===== src/rtl/bcd_serial_conv.sv =====
// ---------------------------------------------------------------------------
// bcd_serial_conv
// Sequential binary-to-BCD converter (shift-add-3, one input bit per clock)
// feeding the seven-segment display decoder.
//
// Ports:
//   clock     in   system clock, rising edge
//   reset     in   asynchronous active-low reset
//   start     in   one-cycle conversion request, honoured only when idle
//   valor_in  in   WIDTH-bit word, captured on the accepting edge
//   bcd       out  packed BCD, digit 0 (units) in bcd[3:0]
//   neg       out  captured value was negative
//   ovf       out  magnitude does not fit in OUT_DIGITS digits
//   blank     out  per-digit leading-zero suppression mask (bit 0 never set)
//   busy      out  conversion in progress or result being presented
//   done      out  one-cycle pulse, outputs updated
// ---------------------------------------------------------------------------
module bcd_serial_conv #(
    parameter int WIDTH      = 32,
    parameter int INT_DIGITS = 10,
    parameter int OUT_DIGITS = 8,
    parameter int SIGNED     = 1
) (
    input  logic                    clock,
    input  logic                    reset,
    input  logic                    start,
    input  logic [WIDTH-1:0]        valor_in,
    output logic [4*OUT_DIGITS-1:0] bcd,
    output logic                    neg,
    output logic                    ovf,
    output logic [OUT_DIGITS-1:0]   blank,
    output logic                    busy,
    output logic                    done
);

    localparam int BCD_W = 4 * INT_DIGITS;
    localparam int CNT_W = $clog2(WIDTH + 1);
    localparam logic [OUT_DIGITS-1:0] BLANK_RST = {{(OUT_DIGITS-1){1'b1}}, 1'b0};

    typedef enum logic [1:0] {
        ST_IDLE  = 2'd0,
        ST_SHIFT = 2'd1,
        ST_DONE  = 2'd2
    } state_t;

    // Double-dabble correction: any digit >= 5 would carry past 9 after doubling.
    function automatic logic [BCD_W-1:0] add3_all(input logic [BCD_W-1:0] v);
        logic [BCD_W-1:0] r;
        r = v;
        for (int d = 0; d < INT_DIGITS; d++) begin
            if (v[4*d +: 4] >= 4'd5) begin
                r[4*d +: 4] = v[4*d +: 4] + 4'd3;
            end else begin
                r[4*d +: 4] = v[4*d +: 4];
            end
        end
        return r;
    endfunction

    // Any nonzero digit above the displayed range means the value cannot be shown.
    function automatic logic calc_ovf(input logic [BCD_W-1:0] v);
        logic r;
        r = 1'b0;
        for (int d = OUT_DIGITS; d < INT_DIGITS; d++) begin
            r = r | (v[4*d +: 4] != 4'd0);
        end
        return r;
    endfunction

    // Digit i is blanked when it and every higher displayed digit is zero.
    function automatic logic [OUT_DIGITS-1:0] calc_blank(input logic [BCD_W-1:0] v,
                                                         input logic          o);
        logic [OUT_DIGITS-1:0] b;
        logic                  all_zero;
        b        = '0;
        all_zero = 1'b1;
        for (int i = OUT_DIGITS - 1; i >= 1; i--) begin
            all_zero = all_zero & (v[4*i +: 4] == 4'd0);
            b[i]     = all_zero & ~o;
        end
        return b;
    endfunction

    state_t                  state_r, state_nxt_s;
    logic [CNT_W-1:0]        count_r;
    logic [BCD_W-1:0]        bcd_int_r;
    logic [WIDTH-1:0]        mag_r;
    logic                    sign_r;
    logic [BCD_W-1:0]        adj_s;
    logic [BCD_W+WIDTH-1:0]  cat_s;
    logic [WIDTH-1:0]        mag_cap_s;
    logic                    neg_in_s;
    logic                    last_s;
    logic                    busy_nxt_s, done_nxt_s;
    logic [4*OUT_DIGITS-1:0] bcd_r;
    logic                    neg_r, ovf_r, busy_r, done_r;
    logic [OUT_DIGITS-1:0]   blank_r;

    assign neg_in_s  = (SIGNED != 0) && valor_in[WIDTH-1];
    // Negation wraps modulo 2^WIDTH, so the most negative value maps to 2^(WIDTH-1).
    assign mag_cap_s = neg_in_s ? (~valor_in + {{(WIDTH-1){1'b0}}, 1'b1}) : valor_in;
    assign adj_s     = add3_all(bcd_int_r);
    assign cat_s     = {adj_s, mag_r} << 1'b1;
    assign last_s    = (state_r == ST_SHIFT) && (count_r == CNT_W'(WIDTH - 1));

    // State register.
    always_ff @(posedge clock or negedge reset) begin
        if (!reset) begin
            state_r <= ST_IDLE;
        end else begin
            state_r <= state_nxt_s;
        end
    end

    // Next-state logic.
    always_comb begin
        state_nxt_s = state_r;
        case (state_r)
            ST_IDLE: begin
                if (start) begin
                    state_nxt_s = ST_SHIFT;
                end else begin
                    state_nxt_s = ST_IDLE;
                end
            end
            ST_SHIFT: begin
                if (last_s) begin
                    state_nxt_s = ST_DONE;
                end else begin
                    state_nxt_s = ST_SHIFT;
                end
            end
            ST_DONE: state_nxt_s = ST_IDLE;
            default: state_nxt_s = ST_IDLE;
        endcase
    end

    // Output decode from the upcoming state so busy/done can be registered.
    always_comb begin
        busy_nxt_s = 1'b0;
        done_nxt_s = 1'b0;
        case (state_nxt_s)
            ST_IDLE: begin
                busy_nxt_s = 1'b0;
                done_nxt_s = 1'b0;
            end
            ST_SHIFT: begin
                busy_nxt_s = 1'b1;
                done_nxt_s = 1'b0;
            end
            ST_DONE: begin
                busy_nxt_s = 1'b1;
                done_nxt_s = 1'b1;
            end
            default: begin
                busy_nxt_s = 1'b0;
                done_nxt_s = 1'b0;
            end
        endcase
    end

    // Conversion datapath: capture on accept, one shift-add-3 step per SHIFT cycle.
    always_ff @(posedge clock or negedge reset) begin
        if (!reset) begin
            count_r   <= '0;
            bcd_int_r <= '0;
            mag_r     <= '0;
            sign_r    <= 1'b0;
        end else if ((state_r == ST_IDLE) && start) begin
            count_r   <= '0;
            bcd_int_r <= '0;
            mag_r     <= mag_cap_s;
            sign_r    <= neg_in_s;
        end else if (state_r == ST_SHIFT) begin
            count_r   <= count_r + CNT_W'(1);
            bcd_int_r <= cat_s[BCD_W+WIDTH-1:WIDTH];
            mag_r     <= cat_s[WIDTH-1:0];
        end else begin
            count_r   <= count_r;
            bcd_int_r <= bcd_int_r;
            mag_r     <= mag_r;
            sign_r    <= sign_r;
        end
    end

    // Result registers: loaded only from the final shift so no partial value leaks out.
    always_ff @(posedge clock or negedge reset) begin
        if (!reset) begin
            bcd_r   <= '0;
            neg_r   <= 1'b0;
            ovf_r   <= 1'b0;
            blank_r <= BLANK_RST;
            busy_r  <= 1'b0;
            done_r  <= 1'b0;
        end else begin
            busy_r <= busy_nxt_s;
            done_r <= done_nxt_s;
            if (last_s) begin
                bcd_r   <= cat_s[WIDTH +: 4*OUT_DIGITS];
                neg_r   <= sign_r;
                ovf_r   <= calc_ovf(cat_s[BCD_W+WIDTH-1:WIDTH]);
                blank_r <= calc_blank(cat_s[BCD_W+WIDTH-1:WIDTH],
                                      calc_ovf(cat_s[BCD_W+WIDTH-1:WIDTH]));
            end else begin
                bcd_r   <= bcd_r;
                neg_r   <= neg_r;
                ovf_r   <= ovf_r;
                blank_r <= blank_r;
            end
        end
    end

    assign bcd   = bcd_r;
    assign neg   = neg_r;
    assign ovf   = ovf_r;
    assign blank = blank_r;
    assign busy  = busy_r;
    assign done  = done_r;

endmodule

===== config.mk =====
export PLATFORM = asap7
export DESIGN_NAME = bcd_serial_conv
export DESIGN_NICKNAME = d
export VERILOG_FILES = /design/src/rtl/bcd_serial_conv.sv
export SDC_FILE = /design/constraint.sdc
export NUM_CORES = 1
export LEC_CHECK = 0
export ABC_CLOCK_PERIOD_IN_PS = 290
export BUFFER_PORTS_ARGS = -buffer_cell BUFx2_ASAP7_75t_R
export CELL_PAD_IN_SITES_DETAIL_PLACEMENT = 1
export CELL_PAD_IN_SITES_GLOBAL_PLACEMENT = 1
export CORE_AREA = 0.8 0.8 16.4 16.6
export CORNER = TC
export CTS_BUF_LIST = BUFx8_ASAP7_75t_R
export DETAILED_ROUTE_END_ITERATION = 6
export DIE_AREA = 0 0 17.2 17.4
export PLACE_DENSITY = 0.88
export REMOVE_ABC_BUFFERS = 1
export SYNTH_ARGS = -nofsm -noshare
export SYNTH_HDL_FRONTEND = slang
export SYNTH_SLANG_ARGS = --single-unit
export TNS_END_PERCENT = 100

===== constraint.sdc =====
# times in ps, capacitances in fF
create_clock -name clock -period 290 [get_ports clock]
set_clock_uncertainty 5 [all_clocks]
set_input_delay 14.5 -clock clock [delete_from_list [all_inputs] [get_ports clock]]
set_output_delay 14.5 -clock clock [all_outputs]
set_load 5 [all_outputs]

==> results_dict.tcl, run 1 <==
set metrics [dict create \
    drive_gt1_frac 0.3567 \
    detail-route-antenna-nets 0 \
    drc 0 \
    cp_slowest_cell "DFFASRHQNx1" \
    r2r-start "count_r[1]" \
    area_growth_pct 20.70 \
    max_stage_delay_ps 64 \
    core_region_area_um2 243.5 \
    worstSetupStartpoint "count_r[1]" \
    cp.arrival_ps 322 \
    n_fill_cell 1659 \
    crit_chain "OR4x1 -> OR3x1 -> OR2x2 -> BUFx6f -> OR3x1 -> OAI21x1" \
    clk_latency_ps 63 \
    place_congestion 0.5385 \
    yosys-top-cells-area "DFFASRHQNx1, OA21x2, AO21x1" \
    critical_path_required_ps 328 \
    finalCriticalPeriod_ps 284.0 \
    ios 79 \
    syn_avg_cell_area_um2 0.1438 \
    cts_root_buf "BUFx8" \
    port_buffers 77 \
    power_density_nw_per_um2 24550 \
    slew_headroom 0.5969 \
    gr-total-overflow 0 \
    vias_per_cell 7.102 \
    synth_cell_type_count 43 \
    worstRegToRegCells 6 \
    drtIter0Drc 195 \
    start_kind "flip-flop" \
    ys_warn_count 1 \
    grt_pass1_vias 7745 \
    vias 8011 \
    worst-path-stages 6 \
    yosysTopAreaCellShare 0.4335 \
    cts.sinks 123 \
    dieWidth_um 17.20 \
    setup_viol 0 \
    row_count 58 \
    grt_usage 0.1005 \
    hold_viol_final 0 \
    critPathTopFamily "simple AND/OR/NAND/NOR gates" \
    antenna_cells 0 \
    clkTransAtPathRegs_ps 15 \
    ys_seq_area_frac 0.4335 \
    grt_max_degree 50 \
    holdWs_ps 2.051 \
    hold_class "primary input to async pin" \
    reg2reg_slack_ps 6 \
    grt_pass1_wl_um 3950 \
    crit_fanout 34 \
    drv_cap 0 \
    timing.final.crit_share 0.9794 \
    firstDrtPassIters 4 \
    final_nets 1034 \
    ir_worst_vdd_mv 8.309 \
    cts_buffers 17 \
    rsz0062_at_grt "false" \
    wirelength_um 2420 \
    ys_async_sr_fraction 1.000 \
    ys_seq_elements 123 \
    syn_inst 748 \
    h-tree-depth 4 \
    crit_path_end_kind "flip-flop" \
    tritoncts "built" \
    finalMaxSlewViolations 0 \
    synth_flop_cell "DFFASRHQNx1" \
    crit_top_cell "OR3x1" \
    path_buf_inv 1 \
    dieArea_um2 299.3 \
    criticalPathCategory "flip-flop to flip-flop" \
    wl_per_cell_um 2.145 \
    syn_area_um2 107.6 \
    worstMarginPinSlew_ps 129.0 \
    max_freq_ghz 3.521 \
    outcome "finished, final reports clean" \
    clk_path_buf_depth 2 \
    place_area_um2 123.8 \
    postLayoutCellArea_um2 129.8 \
    synth_top_area_cell "DFFASRHQNx1" \
    dieHeight_um 17.40 \
    initial_core_util 0.4416 \
    reg2reg_to "bcd[1]" \
    p_leak_nw 90.76 \
    dp_hpwl_um 1740 \
]
-- cell usage in the layout, fill, tap and decap left out, types with 8 or more instances in the layout --
cell,Yosys,final
NAND2x1,38,38
XNOR2x2,28,28
BUFx6f,4,11
BUFx8,0,20
BUFx2,46,98
INVx1,101,102
AO32x1,16,16
TIEHIx1,1,123
OA21x2,60,60
NOR2x1,17,17
BUFx3,10,61
AND3x1,38,38
AO21x1,63,63
AOI21x1,8,8
DFFASRHQNx1,123,123
AND2x2,24,24
OAI21x1,18,18
OR4x1,16,16
OAI22x1,25,25
OR3x1,27,27
-- metrics by stage --
stage,power [W],util,TNS (ps),setup slack (ps),cells
finish,0.003187,0.5330,0,5.988,1128
global route,0.003304,0.5330,0,0.6740,1128
CTS,0.003192,0.5330,0,0.5023,1128
detailed placement,0.002730,0.5083,0,3.620,1074
global placement,0.002695,0.5083,0,10.54,1074
floorplan,0.002299,-,-28129,-359.1,809
-- worst min-delay path, cell delays in order --
cell,delay [ps]
BUFx2,13
BUFx2,16
BUFx3,20
BUFx6f,39
-- synthesized netlist by cell type (2+ instances only) --
cell	n
OA211x2	7
AO222x2	7
AND4x1	5
OA21x2	60
XNOR2x2	28
AO32x1	16
AOI221x1	7
NAND3x1	7
BUFx3	10
OA222x2	4
DFFASRHQNx1	123
BUFx2	46
INVx1	101
OR4x2	2
OR3x1	27
OAI21x1	18
AO21x1	63
XOR2x2	7
AOI21x1	8
AND2x2	24
AND5x1	2
AO221x1	6
AND3x1	38
OR2x2	6
OAI22x1	25
OR4x1	16
BUFx6f	4
INVx2	2
NOR2x1	17
AO31x2	4
OR5x1	5
NAND2x1	38
OA31x2	4
AO22x1	2
-- final cells by class --
type                       count  area [um^2]  area share
clock buffer                  20        3.499     0.02695
inverter                     103        4.564     0.03515
clock inverter                12       0.8894    0.006851
multi-input combinational    459        51.23      0.3947
tap                          116        3.383     0.02606
sequential                   123        46.63      0.3592
tie                          124        5.424     0.04178
timing repair buffer         171        14.20      0.1094
-- worst max-delay path by stage --
| stage | end | slack [ps] |
|---|---|---|
| 6_report | bcd[1] | 6 |
| 5_1_grt | bcd[1] | 0.7 |
| 4_1_cts | bcd[7] | 0.5 |
| 3_5_place_dp | bcd[19] | 4 |
| 3_3_place_gp | bcd[22] | 11 |
| 2_1_floorplan | mag_r[17] | -359 |
-- power by group --
part           total, W  leakage, nW  switching [W]  internal [W]
clock          0.000454         5.72       0.000206      0.000248
sequential     0.000967         20.9       0.000159      0.000808
combinational   0.00177         64.2       0.000934      0.000832
total           0.00319         90.8        0.00130       0.00189
-- layer usage --
metal | wire length, um | GRT usage | part of all wire
M2 | 863 | 0.2196 | 0.36
M3 | 1308 | 0.2253 | 0.54
M5 | 31 | 0.01809 | 0.013
M6 | 0 | 0 | 0
M4 | 218 | 0.02373 | 0.090
M7 | 0 | 0 | 0
-- flip-flops by register name (all words and copies together) (netlist names) --
register	count
bcd_int_r	40
done	1
state_r	1
bcd	32
ovf	1
neg	1
count_r	6
sign_r	1
busy	1
blank	7
mag_r	32
-- cell families after synthesis --
| family | Yosys count | synth area share |
|---|---|---|
| AOI/OAI and AO/OA | 234 | 0.2581 |
| xor gates and xnor gates | 35 | 0.05219 |
| buffers and inverters | 164 | 0.08933 |
| DFF | 123 | 0.4335 |
| other | 2 | 0.0008133 |
| and+or+nand+nor | 190 | 0.1661 |
-- what timing repair did --
item | CTS | global route
endpoints found under the setup margin | 2 | 11
resized for setup | 1 | 1
endpoints found under the hold margin | 77 | 0
hold buffers | 22 | 0
setup buffers | 0 | 0
(Power assumes the default switching activity.)
==> inputs of run 2 (changes only) <==
--- a/config.mk
+++ b/config.mk
@@ -5,7 +5,6 @@
 export SDC_FILE = /design/constraint.sdc
 export NUM_CORES = 1
 export LEC_CHECK = 0
-export ABC_CLOCK_PERIOD_IN_PS = 290
 export BUFFER_PORTS_ARGS = -buffer_cell BUFx2_ASAP7_75t_R
 export CELL_PAD_IN_SITES_DETAIL_PLACEMENT = 1
 export CELL_PAD_IN_SITES_GLOBAL_PLACEMENT = 1
==> constraint.sdc (replaced) <==
# times in ps, capacitances in fF
create_clock -name clock -period 290 [get_ports clock]
set_clock_uncertainty 5 [all_clocks]
set_input_delay 29 -clock clock [delete_from_list [all_inputs] [get_ports clock]]
set_output_delay 29 -clock clock [all_outputs]
set_load 5 [all_outputs]
==> run 2 against run 1 <==
Worst setup slack got worse by 0.080 ps. Core utilization increased by 0.26 points. Combinational power about the same. Sequential power about the same. Non-clock buffer count increased by 1. Sequential share of layout area decreased by 0.17 points. Clock-buffer cell count increased by 1. Clock power increased by 1%. Wire length decreased by 1.6%. Via count increased by 1.0%. Largest power group unchanged. Highest routed layer unchanged.
==> results_dict.tcl, run 2 (synthesis gave the netlist of run 1 again) <==
set metrics [dict create \
    utilization 0.5356 \
    h-tree-depth 4 \
    finalMaxSlewViolations 0 \
    grt_pass1_wl_um 3846 \
    tns_ps 0 \
    cts_root_buf "BUFx8" \
    path_buf_inv 2 \
    initial_core_util 0.4416 \
    firstDrtPassIters 4 \
    seqCellArea_um2 46.63 \
    min_path_cells 3 \
    row_count 58 \
    dp_hpwl_um 1771 \
    place_area_um2 125.4 \
    rsz0062_at_grt "false" \
    drive_gt1_frac 0.3583 \
    mostFrequentLayoutCells "DFFASRHQNx1, TIEHIx1, INVx1, BUFx2, BUFx3" \
    wirelength_m2_um 881 \
    grt_usage 0.09801 \
    dieWidth_um 17.20 \
    wirelength_um 2381 \
    start_kind "flip-flop" \
    worstSetupStartpoint "count_r[3]" \
    setup_viol 0 \
    holdWs_ps 1.651 \
    hold_class "primary input to flip-flop" \
    crit_chain "OR4x1 -> OR3x1 -> OR2x2 -> BUFx6f -> BUFx4f -> NOR2x1 -> AO21x1" \
    top_layer_used "M5" \
    grt_max_degree 34 \
    slew_headroom 0.6042 \
    max_freq_ghz 3.520 \
    port_buffers 77 \
    drv_cap 0 \
    ir_worst_vdd_mv 7.787 \
    m3_length_um 1258 \
    worst-path-stages 7 \
    finalCriticalPeriod_ps 284.1 \
    dieArea_um2 299.3 \
    critPathTopFamily "simple AND/OR/NAND/NOR gates" \
    hold_viol_final 0 \
    r2r-start "count_r[3]" \
    vias_per_cell 7.170 \
    grt_pass1_vias 7747 \
    crit_fanout 33 \
    wl_m4_um 216 \
    worstMarginPinSlew_ps 126.7 \
    detail-route-antenna-nets 0 \
    worstRegToRegCells 7 \
    postLayoutCellArea_um2 130.4 \
    n_fill_cell 1650 \
    drc 0 \
    tritoncts "built" \
    wl_per_cell_um 2.109 \
    reg2reg_to "bcd[20]" \
    clk_latency_ps 63 \
    place_congestion 0.5446 \
    clkTransAtPathRegs_ps 17 \
    vias 8095 \
    p_leak_nw 92.75 \
    clk_path_buf_depth 2 \
    drtIter0Drc 188 \
    cp.arrival_ps 323 \
    core_region_area_um2 243.5 \
    ios 79 \
    final_nets 1035 \
    dieHeight_um 17.40 \
    top_register "bcd_int_r" \
    timing.final.crit_share 0.9796 \
    gr-total-overflow 0 \
    crit_path_end_kind "flip-flop" \
    outcome "finished, final reports clean" \
    critical_path_required_ps 329 \
    power_density_nw_per_um2 24610 \
    criticalPathCategory "flip-flop to flip-flop" \
    cts.sinks 123 \
    cp_slowest_cell "DFFASRHQNx1" \
    largest_reg_flops 40 \
    reg2reg_slack_ps 6 \
    min-delay-start "valor_in[0]" \
    area_growth_pct 21.28 \
    crit_end "bcd[20]" \
    cts_buffers 17 \
    antenna_cells 0 \
    max_stage_delay_ps 60 \
    multiInputGateArea_um2 51.23 \
]
run 2: final cells by class:
cell class	count	share of cell area
Clock buffer	21	0.02817
Sequential cell	123	0.3574
Tie cell	124	0.04158
Tap cell	116	0.02593
Clock inverter	11	0.006371
Inverter	103	0.03498
Multi-Input combinational cell	459	0.3928
Timing Repair Buffer	172	0.1128
run 2: worst min-delay path by stage:
| stage | slack, ps | to |
|---|---|---|
| floorplan | -3 | blank[1] |
| global placement | 48 | bcd[1] |
| detailed placement | 48 | bcd[2] |
| CTS | 0.3 | mag_r[28] |
| global route | 1 | mag_r[0] |
| finish | 2 | mag_r[0] |
run 2: what timing repair did:
| item | CTS | global route |
|---|---|---|
| gates resized for setup | 0 | 3 |
| setup endpoints to repair | 0 | 11 |
| hold buffers | 6 | 1 |
| setup buffers | 0 | 0 |
| hold endpoints to repair | 32 | 1 |
run 2: power breakdown:
part / internal, W / leakage [nW] / switching [W]
clock: 0.000258 / 5.91 / 0.000202
combinational: 0.000847 / 66.0 / 0.000933
sequential: 0.000808 / 20.9 / 0.000163
run 2: tightest hold or removal path, cell delays in order:
cell and delay [ps]:
BUFx2 16, BUFx3 19, AO22x1 20
run 2: per-layer routing:
| metal | vias to the layer above | GRT usage |
|---|---|---|
| M3 | 457 | 0.2117 |
| M5 | 0 | 0.01442 |
| M7 | - | 0 |
| M2 | 4627 | 0.2253 |
| M6 | 0 | 0 |
| M4 | 28 | 0.02463 |
| M1 | 2983 | - |
run 2: per-stage QoR:
stage | total power (W) | cells | setup WS (ps)
2_1_floorplan | 0.002299 | 809 | -359.1
3_3_place_gp | 0.002713 | 1090 | 10.22
3_5_place_dp | 0.002747 | 1090 | 3.318
4_1_cts | 0.003215 | 1128 | 1.483
5_1_grt | 0.003323 | 1129 | 0.2495
6_report | 0.003210 | 1129 | 5.908
